`src/rtl/mem_port_arbiter.sv`:
```
// Round-robin arbiter sharing one fixed-latency single-port memory between
// instruction fetch and the data stage; one response pulse per granted access.
module mem_port_arbiter #(
    parameter int ADDR_WIDTH  = 32,
    parameter int DATA_WIDTH  = 32,
    parameter int MEM_LATENCY = 2
) (
    input  logic                  clk_i,
    input  logic                  rstn_i,
    input  logic                  if_req_valid_i,
    input  logic [ADDR_WIDTH-1:0] if_addr_i,
    output logic                  if_req_ready_o,
    output logic                  if_rsp_valid_o,
    output logic [DATA_WIDTH-1:0] if_rsp_data_o,
    input  logic                  dm_req_valid_i,
    input  logic                  dm_we_i,
    input  logic [ADDR_WIDTH-1:0] dm_addr_i,
    input  logic [DATA_WIDTH-1:0] dm_wdata_i,
    output logic                  dm_req_ready_o,
    output logic                  dm_rsp_valid_o,
    output logic [DATA_WIDTH-1:0] dm_rsp_data_o,
    input  logic                  flush_i,
    output logic                  mem_req_o,
    output logic                  mem_we_o,
    output logic [ADDR_WIDTH-1:0] mem_addr_o,
    output logic [DATA_WIDTH-1:0] mem_wdata_o,
    input  logic [DATA_WIDTH-1:0] mem_rdata_i
);

    localparam int CNT_W = $clog2(MEM_LATENCY + 1);

    typedef enum logic { IDLE, BUSY } state_t;
    typedef enum logic { PORT_IF, PORT_DM } port_t;

    state_t            state;
    port_t             owner;
    port_t             last_grant;
    logic              owner_we;
    logic              cancel;
    logic [CNT_W-1:0]  cnt;

    logic elig_if;
    logic elig_dm;
    logic grant_if;
    logic grant_dm;

    // Grant is decided in the same cycle the request is seen, so these
    // outputs are combinational from state and inputs.
    always_comb begin
        // NOTE: every signal gets a default first so no path leaves one unassigned (no latch).
        mem_addr_o  = '0;
        mem_wdata_o = '0;
        elig_if     = (state == IDLE) && if_req_valid_i && !flush_i;
        elig_dm     = (state == IDLE) && dm_req_valid_i;
        grant_dm    = elig_dm && (!elig_if || last_grant == PORT_IF);
        grant_if    = elig_if && !grant_dm;

        if_req_ready_o = grant_if;
        dm_req_ready_o = grant_dm;
        mem_req_o      = grant_if || grant_dm;
        mem_we_o       = grant_dm && dm_we_i;

        if (grant_dm) begin
            mem_addr_o  = dm_addr_i;
            mem_wdata_o = dm_wdata_i;
        end else if (grant_if) begin
            mem_addr_o  = if_addr_i;
        end
    end

    // NOTE: sequential state uses non-blocking assignments only, so every read sees the pre-edge value.
    always_ff @(posedge clk_i) begin
        if (!rstn_i) begin
            state          <= IDLE;
            owner          <= PORT_IF;
            owner_we       <= 1'b0;
            last_grant     <= PORT_IF;
            cnt            <= '0;
            cancel         <= 1'b0;
            if_rsp_valid_o <= 1'b0;
            dm_rsp_valid_o <= 1'b0;
            if_rsp_data_o  <= '0;
            dm_rsp_data_o  <= '0;
        end else begin
            if_rsp_valid_o <= 1'b0;
            dm_rsp_valid_o <= 1'b0;
            case (state)
                IDLE: begin
                    if (mem_req_o) begin
                        owner      <= grant_dm ? PORT_DM : PORT_IF;
                        last_grant <= grant_dm ? PORT_DM : PORT_IF;
                        owner_we   <= mem_we_o;
                        cnt        <= CNT_W'(1);
                        state      <= BUSY;
                    end
                end
                BUSY: begin
                    if (owner == PORT_IF && flush_i)
                        cancel <= 1'b1;
                    if (cnt == CNT_W'(MEM_LATENCY)) begin
                        state  <= IDLE;
                        cnt    <= '0;
                        cancel <= 1'b0;
                        if (owner == PORT_DM) begin
                            dm_rsp_valid_o <= 1'b1;
                            dm_rsp_data_o  <= owner_we ? '0 : mem_rdata_i;
                        end else if (!(cancel || flush_i)) begin
                            // A flush in the final cycle still kills the fetch response.
                            if_rsp_valid_o <= 1'b1;
                            if_rsp_data_o  <= mem_rdata_i;
                        end
                    end else begin
                        cnt <= cnt + CNT_W'(1);
                    end
                end
                default: state <= IDLE;
            endcase
        end
    end

endmodule
```
`config.mk`:
```
export PLATFORM = asap7
export DESIGN_NAME = mem_port_arbiter
export DESIGN_NICKNAME = d
export VERILOG_FILES = /design/src/rtl/mem_port_arbiter.sv
export SDC_FILE = /design/constraint.sdc
export NUM_CORES = 1
export LEC_CHECK = 0
export BUFFER_PORTS_ARGS = -buffer_cell BUFx4_ASAP7_75t_R
export CAP_MARGIN = 20
export CELL_PAD_IN_SITES_DETAIL_PLACEMENT = 0
export CELL_PAD_IN_SITES_GLOBAL_PLACEMENT = 1
export CORE_UTILIZATION = 35
export CORNER = WC
export DETAILED_ROUTE_END_ITERATION = 8
export PLACE_DENSITY_LB_ADDON = 0.2
export SYNTH_ARGS = -nofsm -noshare
export SYNTH_HDL_FRONTEND = slang
export SYNTH_SLANG_ARGS = --single-unit
```
`constraint.sdc`:
```
# times in ps, capacitances in fF
create_clock -name clk_i -period 680 [get_ports clk_i]
set_input_delay 68 -clock clk_i [delete_from_list [all_inputs] [get_ports clk_i]]
set_output_delay 68 -clock clk_i [all_outputs]
set_load 1 [all_outputs]
```
==> out/metrics.json, run 1 <==
{
  "status": "finished, final reports clean",
  "post_layout_min_period_ps": 628,
  "postCtsSetupBuffers": 0,
  "cts-resized-gates": 0,
  "power_switching_uw": 49.6,
  "hpwl_reported_at_the_end_of_detailed_placement_mm": 1.32,
  "fmax_mhz": 1590,
  "clock_power_share_pct": 33.8,
  "period_share_pct": 92.3,
  "ant_nets": 0,
  "min_path_cells": 2,
  "cp-end-kind": "output port",
  "synthesis.area_um2": 55.4,
  "finalSetupViolCount": 0,
  "clock_slew_at_the_register_clock_pins_of_the_worst_setup_and_hold_paths_ps": 35,
  "synth_async_sr_flop_share_pct": 0,
  "yosysSeqAreaShare_pct": 37.9,
  "most-common-layout-cells": "BUFx4_ASAP7_75t_R (276), INVx1_ASAP7_75t_R (74), DFFHQNx1_ASAP7_75t_R (71), AND3x1_ASAP7_75t_R (67), OA211x2_ASAP7_75t_R (35)",
  "clock_tree.root_cell": "BUFx4_ASAP7_75t_R",
  "fill_count": 892,
  "n_diodes": 0,
  "hp-start": "mem_rdata_i[26]",
  "rsz0062_at_grt": "no",
  "regToRegSetupSlack_ps": 214,
  "cellPowerDensity_mw_per_mm2": 2780,
  "gate_count_after_technology_mapping": 472,
  "first_pass_grt_wire_length_mm": 2.49,
  "timing.rr.end": "if_rsp_data_o[4]",
  "via_to_cell_ratio": 6.31,
  "timing.reg2reg.worst_path_depth": 5,
  "cts_tree": "built",
  "p_int_uw": 175,
  "clock_tree.htree_level_count": 3,
  "io_pins": 268,
  "critical_path_arrival_ps": 560,
  "cp_cell_sequence": "INVx1 > OR3x1 > AOI21x1 > AO22x1 > BUFx4",
  "holdBufCountCts": 0,
  "timing.critical_path.slowest_stage_cell": "DFFHQNx1_ASAP7_75t_R",
  "timing.setup.tns_ps": 0,
  "globalRoutem2Util_pct": 19.1,
  "hold_path_end": "if_rsp_data_o[26]",
  "route.detailed.drc": 0,
  "synth_warnings": 1,
  "synth-main-ff-cell": "DFFHQNx1_ASAP7_75t_R",
  "worstPathMaxFanout": 33,
  "transition_time_of_the_tightest_slew_check_pin_ps": 261,
  "via_count": 4912,
  "normalized_max_slew_margin_pct": 18.4,
  "maximum_number_of_pins_on_one_net_before_global_route_repair": 103,
  "syn2layout_area_growth_pct": 46.8,
  "firstDrtPassIters": 4,
  "power.ir.vdd_worst_v": 0.00118,
  "drt_initial_violations": 162,
  "worst_skew_pair.late_latency_ps": 90,
  "start_util_pct": 35.6,
  "report.final.slew_viol_count": 0,
  "die_y_um": 14.6,
  "layout.cells.most_common": "BUFx4_ASAP7_75t_R",
  "numCtsBuffers": 9,
  "final.hold.worst_slack_ps": 36.6,
  "grt.m3_usage_pct": 16.4,
  "synth.net_count": 606,
  "max_cap_violations": 0,
  "place.gp.congestion": 0.657,
  "synth.distinct_cells": 20,
  "tritoncts_num_sinks": 72,
  "clk_path_buf_depth": 2,
  "critPathMaxStageDelay_ps": 124,
  "timing.rr.start": "state",
  "synth_area_per_inst_um2": 0.117,
  "worst-endpoint-required_ps": 612,
  "final_net_count": 815,
  "m4_usage_pct": 5.14,
  "number_of_storage_elements_in_the_synthesis_netlist": 72,
  "worstSetupStartpointType": "flop",
  "post_route_cells_drive_above_1_share_pct": 52.6,
  "routed_wire_length_per_instance_um": 2.14,
  "floorplan.core_area_um2": 156,
  "power_switching_share_pct": 22.0,
  "global_route.peak_usage_layer": "M2",
  "grt.total_usage_pct": 9.26,
  "floorplan.rows": 46,
  "pwr-share-comb_pct": 21.0,
  "io_buffers": 267,
  "timing.hold.worst.class": "primary input to flop",
  "dieArea_um2": 212,
  "final-hold-violation-count": 0,
  "vias_in_the_first_global_route": 4725,
  "global_route.overflow_total": 0,
  "die-width_um": 14.6,
  "crit_type": "flop to output port",
  "drt-total-wl_mm": 1.67,
  "static-leakage-power_uw": 1.36,
  "fin_skew_ps": 6.36,
  "share_seq_of_total_power_pct": 45.2
}
==> how the worst max path moves through the flow <==
| stage | depth (start not counted) | slack [ps] | to | startpoint |
|---|---|---|---|---|
| 2_1_floorplan | 8 | 288 | if_rsp_data_o[10] | state |
| 3_3_place_gp | 5 | 171 | mem_addr_o[27] | state |
| 3_5_place_dp | 5 | 159 | mem_addr_o[25] | state |
| 4_1_cts | 5 | 54 | mem_addr_o[18] | state |
| 5_1_grt | 5 | 24 | mem_addr_o[6] | state |
| 6_report | 5 | 52 | mem_addr_o[25] | state |
==> sequential cells by signal (all words and copies together), names as in the netlist <==
register        count
cancel              1
cnt                 2
dm_rsp_data_o      32
dm_rsp_valid_o      1
if_rsp_data_o      32
if_rsp_valid_o      1
last_grant          1
owner_we            1
state               1
==> worst max-delay path, delay by kind of cell (launching register included) <==
kind            cells  cell delay (ps)
compound gates      2              192
buf+inv             2               89
simple gates        1               60
flops               1              124
==> cells by family (layout without fill, tap and decap cells) <==
logic type,after synthesis,count (layout),synth area share [%]
buffers and inverters,148,362,17.6
AND/OR/NAND/NOR,145,145,23.0
AO/OA/AOI/OAI,107,107,21.5
flip-flops,72,72,37.9
==> routing by layer <==
metal,routed length (um),part of all wire [%]
M4,212,13
M7,0,0
M5,191,11
M2,589,35
M6,0,0
M3,675,40
==> power groups by stage <==
| stage | logic (uW) | clock network (uW) | registers, uW |
|---|---|---|---|
| 2_1_floorplan | 20.6 | 0 | 105 |
| 5_1_grt | 49.5 | 80.7 | 102 |
| 3_5_place_dp | 47.5 | 0 | 106 |
| 4_1_cts | 47.7 | 77.8 | 102 |
| 3_3_place_gp | 47.4 | 0 | 106 |
| 6_report | 47.4 | 76.5 | 102 |
==> stage by stage <==
stage	setup slack [ps]	instances	cell area [um2]	util (%)	power (uW)
6_report	52.4	778	81.3	52.2	226
5_1_grt	24.5	778	81.3	52.2	232
4_1_cts	53.5	778	81.3	52.2	227
3_5_place_dp	159	762	79.2	50.9	154
3_3_place_gp	171	762	79.2	50.9	153
2_1_floorplan	288	472	55.4	-	125
==> synthesized netlist by cell type, types with 2 or more instances <==
cell	instances	area share (%)
AND2x2_ASAP7_75t_R	33	5.2
AND3x1_ASAP7_75t_R	67	11
AO21x1_ASAP7_75t_R	34	5.4
AO22x1_ASAP7_75t_R	32	7.6
AOI21x1_ASAP7_75t_R	3	0.63
BUFx12f_ASAP7_75t_R	2	0.95
BUFx2_ASAP7_75t_R	38	5.0
BUFx3_ASAP7_75t_R	29	4.6
BUFx4f_ASAP7_75t_R	2	0.42
BUFx6f_ASAP7_75t_R	3	0.79
DFFHQNx1_ASAP7_75t_R	72	38
INVx1_ASAP7_75t_R	74	5.8
NAND2x1_ASAP7_75t_R	33	5.2
NOR2x1_ASAP7_75t_R	3	0.47
OA211x2_ASAP7_75t_R	35	7.4
OA21x2_ASAP7_75t_R	3	0.55
OR3x1_ASAP7_75t_R	6	0.95
==> final cells by class <==
type                       instances  area, um2  area share (%)
clock buffer                      16       2.06            2.53
inverter                          74       3.24            3.98
multi-input combinational        252       24.6            30.3
sequential                        72       21.0            25.9
tap                               92       2.68            3.30
timing repair buffer             272       27.6            34.0
Power figures use the tool's default switching activity.
==> run 2: changes to the inputs <==
==> config.mk (replaced) <==
export PLATFORM = asap7
export DESIGN_NAME = mem_port_arbiter
export DESIGN_NICKNAME = d
export VERILOG_FILES = /design/src/rtl/mem_port_arbiter.sv
export SDC_FILE = /design/constraint.sdc
export NUM_CORES = 1
export LEC_CHECK = 0
export BUFFER_PORTS_ARGS = -buffer_cell BUFx2_ASAP7_75t_R
export CAP_MARGIN = 20
export CELL_PAD_IN_SITES_DETAIL_PLACEMENT = 0
export CELL_PAD_IN_SITES_GLOBAL_PLACEMENT = 1
export CORE_UTILIZATION = 35
export CORNER = WC
export CTS_CLUSTER_DIAMETER = 25
export DETAILED_ROUTE_END_ITERATION = 8
export PLACE_DENSITY = 0.95
export SYNTH_ARGS = -nofsm -noshare
export SYNTH_HDL_FRONTEND = slang
export SYNTH_SLANG_ARGS = --single-unit
==> run 2 against run 1 <==
Net effect:
- clock skew shrank 0.55 ps
- final area shrank 9.8%
- hold slack got worse by 9.1 ps
- clock power is 22% lower
- first-iteration DRC count is 34% lower
- via count increased by 0.47%
- critical path depth is the same
- largest cell class is now multi-input gates
- largest power group unchanged
- highest routed layer unchanged
==> out/metrics.json, run 2 (synthesized netlist as in run 1, its figures left out) <==
{
  "status": "finished, final reports clean",
  "postCtsSetupBuffers": {"value": 0, "change": "unchanged"},
  "layout.cells.most_common": "BUFx2_ASAP7_75t_R",
  "first_pass_grt_wire_length": {"value": 2.41, "unit": "mm", "change": "-3.4%"},
  "most-common-layout-cells": "BUFx2_ASAP7_75t_R (272), INVx1_ASAP7_75t_R (74), DFFHQNx1_ASAP7_75t_R (71), AND3x1_ASAP7_75t_R (67), OA211x2_ASAP7_75t_R (35)",
  "cts_tree": "built",
  "hp-start": "mem_rdata_i[19]",
  "final_net_count": {"value": 818, "change": "+0.37%"},
  "finalSetupViolCount": {"value": 0, "change": "unchanged"},
  "worst-endpoint-required": {"value": 612, "unit": "ps", "change": "about the same"},
  "regs_by_ff_count": "dm_rsp_data_o (32), if_rsp_data_o (32), cnt (2)",
  "cts-resized-gates": {"value": 0, "change": "unchanged"},
  "place.gp.congestion": {"value": 0.625, "change": "-4.9%"},
  "cp-end-kind": "output port",
  "crit_type": "flop to output port",
  "power.ir.vdd_worst": {"value": 0.000839, "unit": "V", "change": "-29%"},
  "start_util": {"value": 35.6, "unit": "%", "change": "unchanged"},
  "timing.setup.tns": {"value": 0, "unit": "ps", "change": "unchanged"},
  "cp_cell_sequence": "OR3x1 > AND3x1 > BUFx3 > AO22x1 > BUFx2",
  "post_route_cells_drive_above_1_share": {"value": 52.7, "unit": "%", "change": "+0.069 points"},
  "clock_tree.htree_level_count": {"value": 3, "change": "unchanged"},
  "final-hold-violation-count": {"value": 0, "change": "unchanged"},
  "rsz0062_at_grt": "no",
  "firstDrtPassIters": {"value": 3, "change": "-1"},
  "drt-total-wl": {"value": 1.61, "unit": "mm", "change": "-3.7%"},
  "pwr-share-comb": {"value": 18.8, "unit": "%", "change": "-2.2 points"},
  "clock_tree.root_cell": "BUFx4_ASAP7_75t_R",
  "clk_path_buf_depth": {"value": 2, "change": "unchanged"},
  "clock_power_share": {"value": 30.0, "unit": "%", "change": "-3.8 points"},
  "worst_skew_pair.late_latency": {"value": 89, "unit": "ps", "change": "about the same"},
  "fmax": {"value": 1730, "unit": "MHz", "change": "+8.8%"},
  "dieArea": {"value": 212, "unit": "um2", "change": "unchanged"},
  "vias_in_the_first_global_route": {"value": 4744, "change": "+0.40%"},
  "p_int": {"value": 151, "unit": "uW", "change": "-14%"},
  "n_diodes": {"value": 0, "change": "unchanged"},
  "layout.core_utilization": {"value": 47.1, "unit": "%", "change": "-5.1 points"},
  "ant_nets": {"value": 0, "change": "unchanged"},
  "via_to_cell_ratio": {"value": 6.34, "change": "+0.34%"},
  "timing.rr.start": "state",
  "timing.hold.worst.class": "primary input to flop",
  "routed_wire_length_per_instance": {"value": 2.06, "unit": "um", "change": "-3.8%"},
  "timing.rr.end": "dm_rsp_data_o[25]",
  "route.detailed.drc": {"value": 0, "change": "unchanged"},
  "maximum_number_of_pins_on_one_net_before_global_route_repair": {"value": 74, "change": "-28%"},
  "floorplan.core_area": {"value": 156, "unit": "um2", "change": "unchanged"},
  "transition_time_of_the_tightest_slew_check_pin": {"value": 247, "unit": "ps", "change": "-14.5 ps"},
  "hold_path_end": "if_rsp_data_o[19]",
  "holdBufCountCts": {"value": 0, "change": "unchanged"},
  "fin_skew": {"value": 5.81, "unit": "ps", "change": "-0.550 ps"},
  "period_share": {"value": 84.8, "unit": "%", "change": "-7.5 points"},
  "clock_slew_at_the_register_clock_pins_of_the_worst_setup_and_hold_paths": {"value": 33, "unit": "ps", "change": "-2 ps"},
  "worstPathMaxFanout": {"value": 65, "change": "+97%"},
  "normalized_max_slew_margin": {"value": 23.0, "unit": "%", "change": "+4.5 points"},
  "timing.critical_path.slowest_stage_cell": "DFFHQNx1_ASAP7_75t_R",
  "share_seq_of_total_power": {"value": 51.2, "unit": "%", "change": "+6.0 points"},
  "fill_count": {"value": 829, "change": "-7.1%"},
  "die-width": {"value": 14.6, "unit": "um", "change": "unchanged"},
  "floorplan.rows": {"value": 46, "change": "unchanged"},
  "die_y": {"value": 14.6, "unit": "um", "change": "unchanged"},
  "report.final.slew_viol_count": {"value": 0, "change": "unchanged"},
  "regArea": {"value": 21.0, "unit": "um2", "change": "unchanged"},
  "regToRegSetupSlack": {"value": 188, "unit": "ps", "change": "-26 ps"},
  "tritoncts_num_sinks": {"value": 72, "change": "unchanged"},
  "static-leakage-power": {"value": 1.05, "unit": "uW", "change": "-23%"},
  "worstSetupStartpointType": "flop",
  "timing.reg2reg.worst_path_depth": {"value": 5, "change": "unchanged"},
  "hpwl_reported_at_the_end_of_detailed_placement": {"value": 1.27, "unit": "mm", "change": "-4.3%"},
  "critical_path_arrival": {"value": 509, "unit": "ps", "change": "-51 ps"},
  "syn2layout_area_growth_pct": 32.3,
  "power_switching_share": {"value": 23.9, "unit": "%", "change": "+1.9 points"},
  "global_route.overflow_total": {"value": 0, "change": "unchanged"},
  "io_buffers": {"value": 267, "change": "unchanged"},
  "max_cap_violations": {"value": 0, "change": "unchanged"},
  "drt_initial_violations": {"value": 107, "change": "-34%"},
  "min_path_cells": {"value": 2, "change": "unchanged"},
  "grt.total_usage": {"value": 8.84, "unit": "%", "change": "-0.42 points"},
  "critPathMaxStageDelay": {"value": 125, "unit": "ps", "change": "about the same"},
  "numCtsBuffers": {"value": 9, "change": "unchanged"},
  "via_count": {"value": 4935, "change": "+0.47%"},
  "post_layout_min_period": {"value": 577, "unit": "ps", "change": "-50.9 ps"},
  "power_switching": {"value": 47.7, "unit": "uW", "change": "-3.9%"},
  "io_pins": {"value": 268, "change": "unchanged"},
  "cellPowerDensity": {"value": 2720, "unit": "mW/mm2", "change": "-2.1%"},
  "multi_input_comb_area": {"value": 24.6, "unit": "um2", "change": "unchanged"}
}
[run 2: cell types whose count changed in the layout (fill, tap and decap cells not counted), sizes merged]
cell  before  now
BUF      288  289
[run 2: area by class of cell]
class | instances | share of cell area (%)
Timing Repair Buffer | 275 | 27.6
Multi-Input combinational cell | 252 | 33.6
Sequential cell | 72 | 28.7
Tap cell | 92 | 3.66
Clock buffer | 14 | 1.99
Inverter | 74 | 4.42
[run 2: worst max path at each step]
stage	from	slack (ps)	end	depth (start not counted)
3_5_place_dp	state	163	mem_addr_o[6]	5
4_1_cts	state	57	mem_addr_o[6]	5
6_report	last_grant	103	mem_addr_o[1]	5
2_1_floorplan	state	288	if_rsp_data_o[10]	8
3_3_place_gp	state	183	mem_addr_o[1]	5
5_1_grt	last_grant	80	mem_addr_o[1]	5
[run 2: critical path, delay by kind of cell (launching register included)]
kind                   cells  cell delay (ps)
buffers and inverters      2              128
AO/OA/AOI/OAI              1               70
AND/OR/NAND/NOR            2               85
flip-flops                 1              125
[run 2: routing by layer]
| layer | global-route usage, % | wire length, um |
|---|---|---|
| M3 | 17.9 | 729 |
| M4 | 4.06 | 198 |
| M7 | 0 | 0 |
| M2 | 16.8 | 537 |
| M5 | 4.50 | 140 |
| M6 | 0 | 0 |
[run 2: through the flow]
step	worst slack (ps)	power [uW]	area, um2	hold slack, ps	std cells
finish	103	199	73.3	27.4	779
global route	80.0	205	73.3	20.0	779
CTS	56.6	200	73.0	24.8	777
detailed placement	163	143	71.5	109	763
global placement	183	142	71.5	109	763
floorplan	288	125	55.4	98.2	472
[run 2: power groups by stage]
stage | sequential, uW | combinational, uW | clock (uW)
3_3_place_gp | 106 | 36.5 | 0
5_1_grt | 102 | 39.2 | 63.8
6_report | 102 | 37.4 | 59.9
3_5_place_dp | 106 | 37.1 | 0
4_1_cts | 102 | 37.2 | 60.5
2_1_floorplan | 105 | 20.6 | 0
==> run 3: changes to the inputs <==
--- a/config.mk
+++ b/config.mk
@@ -9,11 +9,11 @@
 export CAP_MARGIN = 20
 export CELL_PAD_IN_SITES_DETAIL_PLACEMENT = 0
 export CELL_PAD_IN_SITES_GLOBAL_PLACEMENT = 1
-export CORE_UTILIZATION = 35
+export CORE_UTILIZATION = 32
 export CORNER = WC
 export CTS_CLUSTER_DIAMETER = 25
 export DETAILED_ROUTE_END_ITERATION = 8
-export PLACE_DENSITY = 0.95
+export PLACE_DENSITY = 0.92
 export SYNTH_ARGS = -nofsm -noshare
 export SYNTH_HDL_FRONTEND = slang
 export SYNTH_SLANG_ARGS = --single-unit
==> constraint.sdc (replaced) <==
# times in ps, capacitances in fF
create_clock -name clk_i -period 570 [get_ports clk_i]
set_input_delay 57 -clock clk_i [delete_from_list [all_inputs] [get_ports clk_i]]
set_output_delay 57 -clock clk_i [all_outputs]
set_load 1 [all_outputs]
==> run 3 against run 2 <==
Net effect:
- clock skew fell by 0.21 ps
- clock power rose by 10%
- highest routed layer unchanged
- critical path depth did not move
- first-iteration DRC count rose by 18%
- core utilization fell by 4.0 points
- largest cell class unchanged
- sequential power rose by 20%
- worst setup slack got worse by 62 ps
- critical endpoint is now mem_addr_o[4]
- hold slack got worse by 14 ps
- flip-flop and latch count did not move
- non-clock buffer count rose by 2
- final area did not move
- cell count rose by 0.77%
==> out/metrics.json, run 3 (synthesized netlist as in run 1, its figures left out) <==
{
  "status": "finished, final reports clean",
  "cp_num_buf_inv": {"value": 2, "change": "unchanged"},
  "io_buffers": {"value": 267, "change": "unchanged"},
  "period_share_pct": 92.8,
  "cellPowerDensity": {"value": 3160, "unit": "mW/mm2", "change": "+16%"},
  "die-width": {"value": 15.2, "unit": "um", "change": "+4.0%"},
  "maximum_number_of_pins_on_one_net_before_global_route_repair": {"value": 70, "change": "-5.4%"},
  "power.total": {"value": 232, "unit": "uW", "change": "+16%"},
  "layout.cells.most_common": "BUFx2_ASAP7_75t_R",
  "regs_by_ff_count": "dm_rsp_data_o (32), if_rsp_data_o (32), cnt (2)",
  "final_net_count": {"value": 820, "change": "+0.24%"},
  "die_y": {"value": 15.2, "unit": "um", "change": "+4.0%"},
  "final-hold-violation-count": {"value": 0, "change": "unchanged"},
  "fmax_mhz": 1890,
  "power_switching_share": {"value": 24.7, "unit": "%", "change": "+0.80 points"},
  "clock_tree.htree_level_count": {"value": 3, "change": "unchanged"},
  "drt_initial_violations": {"value": 126, "change": "+18%"},
  "rsz0062_at_grt": "no",
  "timing.critical_path.slowest_stage_cell": "DFFHQNx1_ASAP7_75t_R",
  "post_route_cells_drive_above_1_share": {"value": 53.0, "unit": "%", "change": "+0.28 points"},
  "power.ir.vdd_worst": {"value": 0.000925, "unit": "V", "change": "+10%"},
  "ant_nets": {"value": 0, "change": "unchanged"},
  "drt-total-wl": {"value": 1.58, "unit": "mm", "change": "-1.4%"},
  "floorplan.core_area": {"value": 170, "unit": "um2", "change": "+9.3%"},
  "worst-endpoint-required": {"value": 513, "unit": "ps", "change": "-99 ps"},
  "global_route.overflow_total": {"value": 0, "change": "unchanged"},
  "max_cap_violations": {"value": 0, "change": "unchanged"},
  "first_pass_grt_wire_length": {"value": 2.35, "unit": "mm", "change": "-2.4%"},
  "finalSetupViolCount": {"value": 0, "change": "unchanged"},
  "firstDrtPassIters": {"value": 4, "change": "+1"},
  "dieArea": {"value": 230, "unit": "um2", "change": "+8.1%"},
  "grt.total_usage": {"value": 8.07, "unit": "%", "change": "-0.77 points"},
  "post_layout_min_period_ps": 529,
  "m4_usage": {"value": 4.50, "unit": "%", "change": "+0.45 points"},
  "worstPathMaxFanout": {"value": 65, "change": "unchanged"},
  "hpwl_reported_at_the_end_of_detailed_placement": {"value": 1.25, "unit": "mm", "change": "-1.6%"},
  "place.gp.congestion": {"value": 0.574, "change": "-8.2%"},
  "post_layout_nonfiller_instances": {"value": 785, "change": "+0.77%"},
  "cpLargestDelayFamily": "flip-flops",
  "syn2layout_area_growth": {"value": 32.3, "unit": "%", "change": "unchanged"},
  "vias_in_the_first_global_route": {"value": 4576, "change": "-3.5%"},
  "report.final.slew_viol_count": {"value": 0, "change": "unchanged"},
  "worst_skew_pair.late_latency": {"value": 90, "unit": "ps", "change": "+2 ps"},
  "pwr-share-comb": {"value": 18.9, "unit": "%", "change": "about the same"},
  "critical_path_arrival": {"value": 472, "unit": "ps", "change": "-37 ps"},
  "clock_slew_at_the_register_clock_pins_of_the_worst_setup_and_hold_paths": {"value": 33, "unit": "ps", "change": "about the same"},
  "transition_time_of_the_tightest_slew_check_pin": {"value": 225, "unit": "ps", "change": "-22.0 ps"},
  "timing.setup.tns": {"value": 0, "unit": "ps", "change": "unchanged"},
  "crit_type": "flop to output port",
  "static-leakage-power": {"value": 1.04, "unit": "uW", "change": "-0.57%"},
  "fin_skew": {"value": 5.59, "unit": "ps", "change": "-0.215 ps"},
  "globalRoutem2Util": {"value": 16.2, "unit": "%", "change": "-0.57 points"},
  "power_switching": {"value": 57.2, "unit": "uW", "change": "+20%"},
  "clock_power_share": {"value": 28.4, "unit": "%", "change": "-1.6 points"},
  "most-common-layout-cells": "BUFx2_ASAP7_75t_R (276), INVx1_ASAP7_75t_R (74), DFFHQNx1_ASAP7_75t_R (70), AND3x1_ASAP7_75t_R (67), OA211x2_ASAP7_75t_R (35)",
  "route.detailed.drc": {"value": 0, "change": "unchanged"},
  "n_diodes": {"value": 0, "change": "unchanged"},
  "tritoncts_num_sinks": {"value": 72, "change": "unchanged"},
  "floorplan.rows": {"value": 48, "change": "+4.3%"},
  "regArea": {"value": 21.0, "unit": "um2", "change": "about the same"},
  "cts_tree": "built",
  "global_route.peak_usage_layer": "M2",
  "p_int": {"value": 173, "unit": "uW", "change": "+15%"},
  "via_to_cell_ratio": {"value": 6.22, "change": "-1.8%"},
  "share_seq_of_total_power": {"value": 52.6, "unit": "%", "change": "+1.4 points"},
  "normalized_max_slew_margin": {"value": 29.8, "unit": "%", "change": "+6.9 points"},
  "multi_input_comb_area": {"value": 24.6, "unit": "um2", "change": "unchanged"},
  "cp_cell_sequence": "OR3x1 > AND3x1 > BUFx5 > AO22x1 > BUFx2",
  "numCtsBuffers": {"value": 9, "change": "unchanged"},
  "postCtsSetupBuffers": {"value": 0, "change": "unchanged"},
  "grt.m3_usage": {"value": 14.6, "unit": "%", "change": "-3.3 points"},
  "place_inst": {"value": 771, "change": "+1.0%"},
  "clock_tree.root_cell": "BUFx4_ASAP7_75t_R",
  "via_count": {"value": 4884, "change": "-1.0%"},
  "clk_path_buf_depth": {"value": 2, "change": "unchanged"},
  "routed_wire_length_per_instance": {"value": 2.02, "unit": "um", "change": "-2.1%"},
  "fill_count": {"value": 906, "change": "+9.3%"},
  "io_pins": {"value": 268, "change": "unchanged"},
  "start_util": {"value": 32.6, "unit": "%", "change": "-3.0 points"},
  "worstSetupStartpointType": "flop",
  "critPathMaxStageDelay": {"value": 121, "unit": "ps", "change": "-4 ps"},
  "cp-end-kind": "output port",
  "timing.hold.worst.class": "primary input to flop"
}
-- run 3: cell count changes in the layout (fill, tap and decap cells not counted) --
cell | before | now
BUFx2_ASAP7_75t_R | 272 | 276
BUFx6f_ASAP7_75t_R | 2 | 0
BUFx10_ASAP7_75t_R | 1 | 0
BUFx4f_ASAP7_75t_R | 1 | 0
BUFx5_ASAP7_75t_R | 0 | 1
DFFHQNx1_ASAP7_75t_R | 71 | 70
DFFHQNx2_ASAP7_75t_R | 1 | 2
INVx3_ASAP7_75t_R | 0 | 1
-- run 3: path summary, 6_finish.rpt --
| path | start | endpoint | slack [ps] | depth (start not counted) |
|---|---|---|---|---|
| setup / recovery | last_grant | mem_addr_o[4] | 41 | 5 |
| hold reg to reg | cnt[0] | cnt[1] | 110 | 2 |
| setup reg to reg | state | if_rsp_data_o[0] | 142 | 5 |
| hold / removal | mem_rdata_i[7] | if_rsp_data_o[7] | 14 | 2 |
-- run 3: final cells by class --
cell class / count / area share, %
multi-input cells: 252 / 33.6
flip-flops and latches: 72 / 28.7
repair buffers: 277 / 27.7
inverters: 74 / 4.42
well taps: 96 / 3.82
clock buffers: 13 / 1.65
clock inverters: 1 / 0.0995
-- run 3: what timing repair did --
| action | in CTS | in global routing |
|---|---|---|
| endpoints found under the setup margin | 24 | 32 |
| resized for setup | 1 | 1 |
| pin swaps | 0 | 0 |
| hold buffers | 0 | 0 |
-- run 3: metrics by stage --
step | worst slack (ps) | util (%) | hold WS, ps | instance area [um2]
final | 41.3 | 43.1 | 13.7 | 73.3
after global routing | 13.5 | 43.1 | 4.65 | 73.3
after CTS | 19.6 | 43.1 | 10.5 | 73.2
after detailed placement | 103 | 42.3 | 108 | 72.0
after global placement | 109 | 42.3 | 110 | 72.0
after floorplan | 178 | - | 87.2 | 55.4
-- run 3: metal layers --
metal,up-vias,wire (um),share of wire (%)
M1,1948,-,-
M2,2401,551,35
M3,389,663,42
M4,146,227,14
M5,0,142,9.0
M6,0,0,0
M7,-,0,0
-- run 3: power by group through the flow --
| stage | registers (uW) | logic (uW) | clock network, uW |
|---|---|---|---|
| after floorplan | 125 | 24.5 | 0 |
| after global placement | 126 | 43.8 | 0 |
| after detailed placement | 126 | 44.0 | 0 |
| after CTS | 122 | 44.0 | 67.0 |
| after global routing | 122 | 46.1 | 70.9 |
| final | 122 | 43.9 | 65.9 |
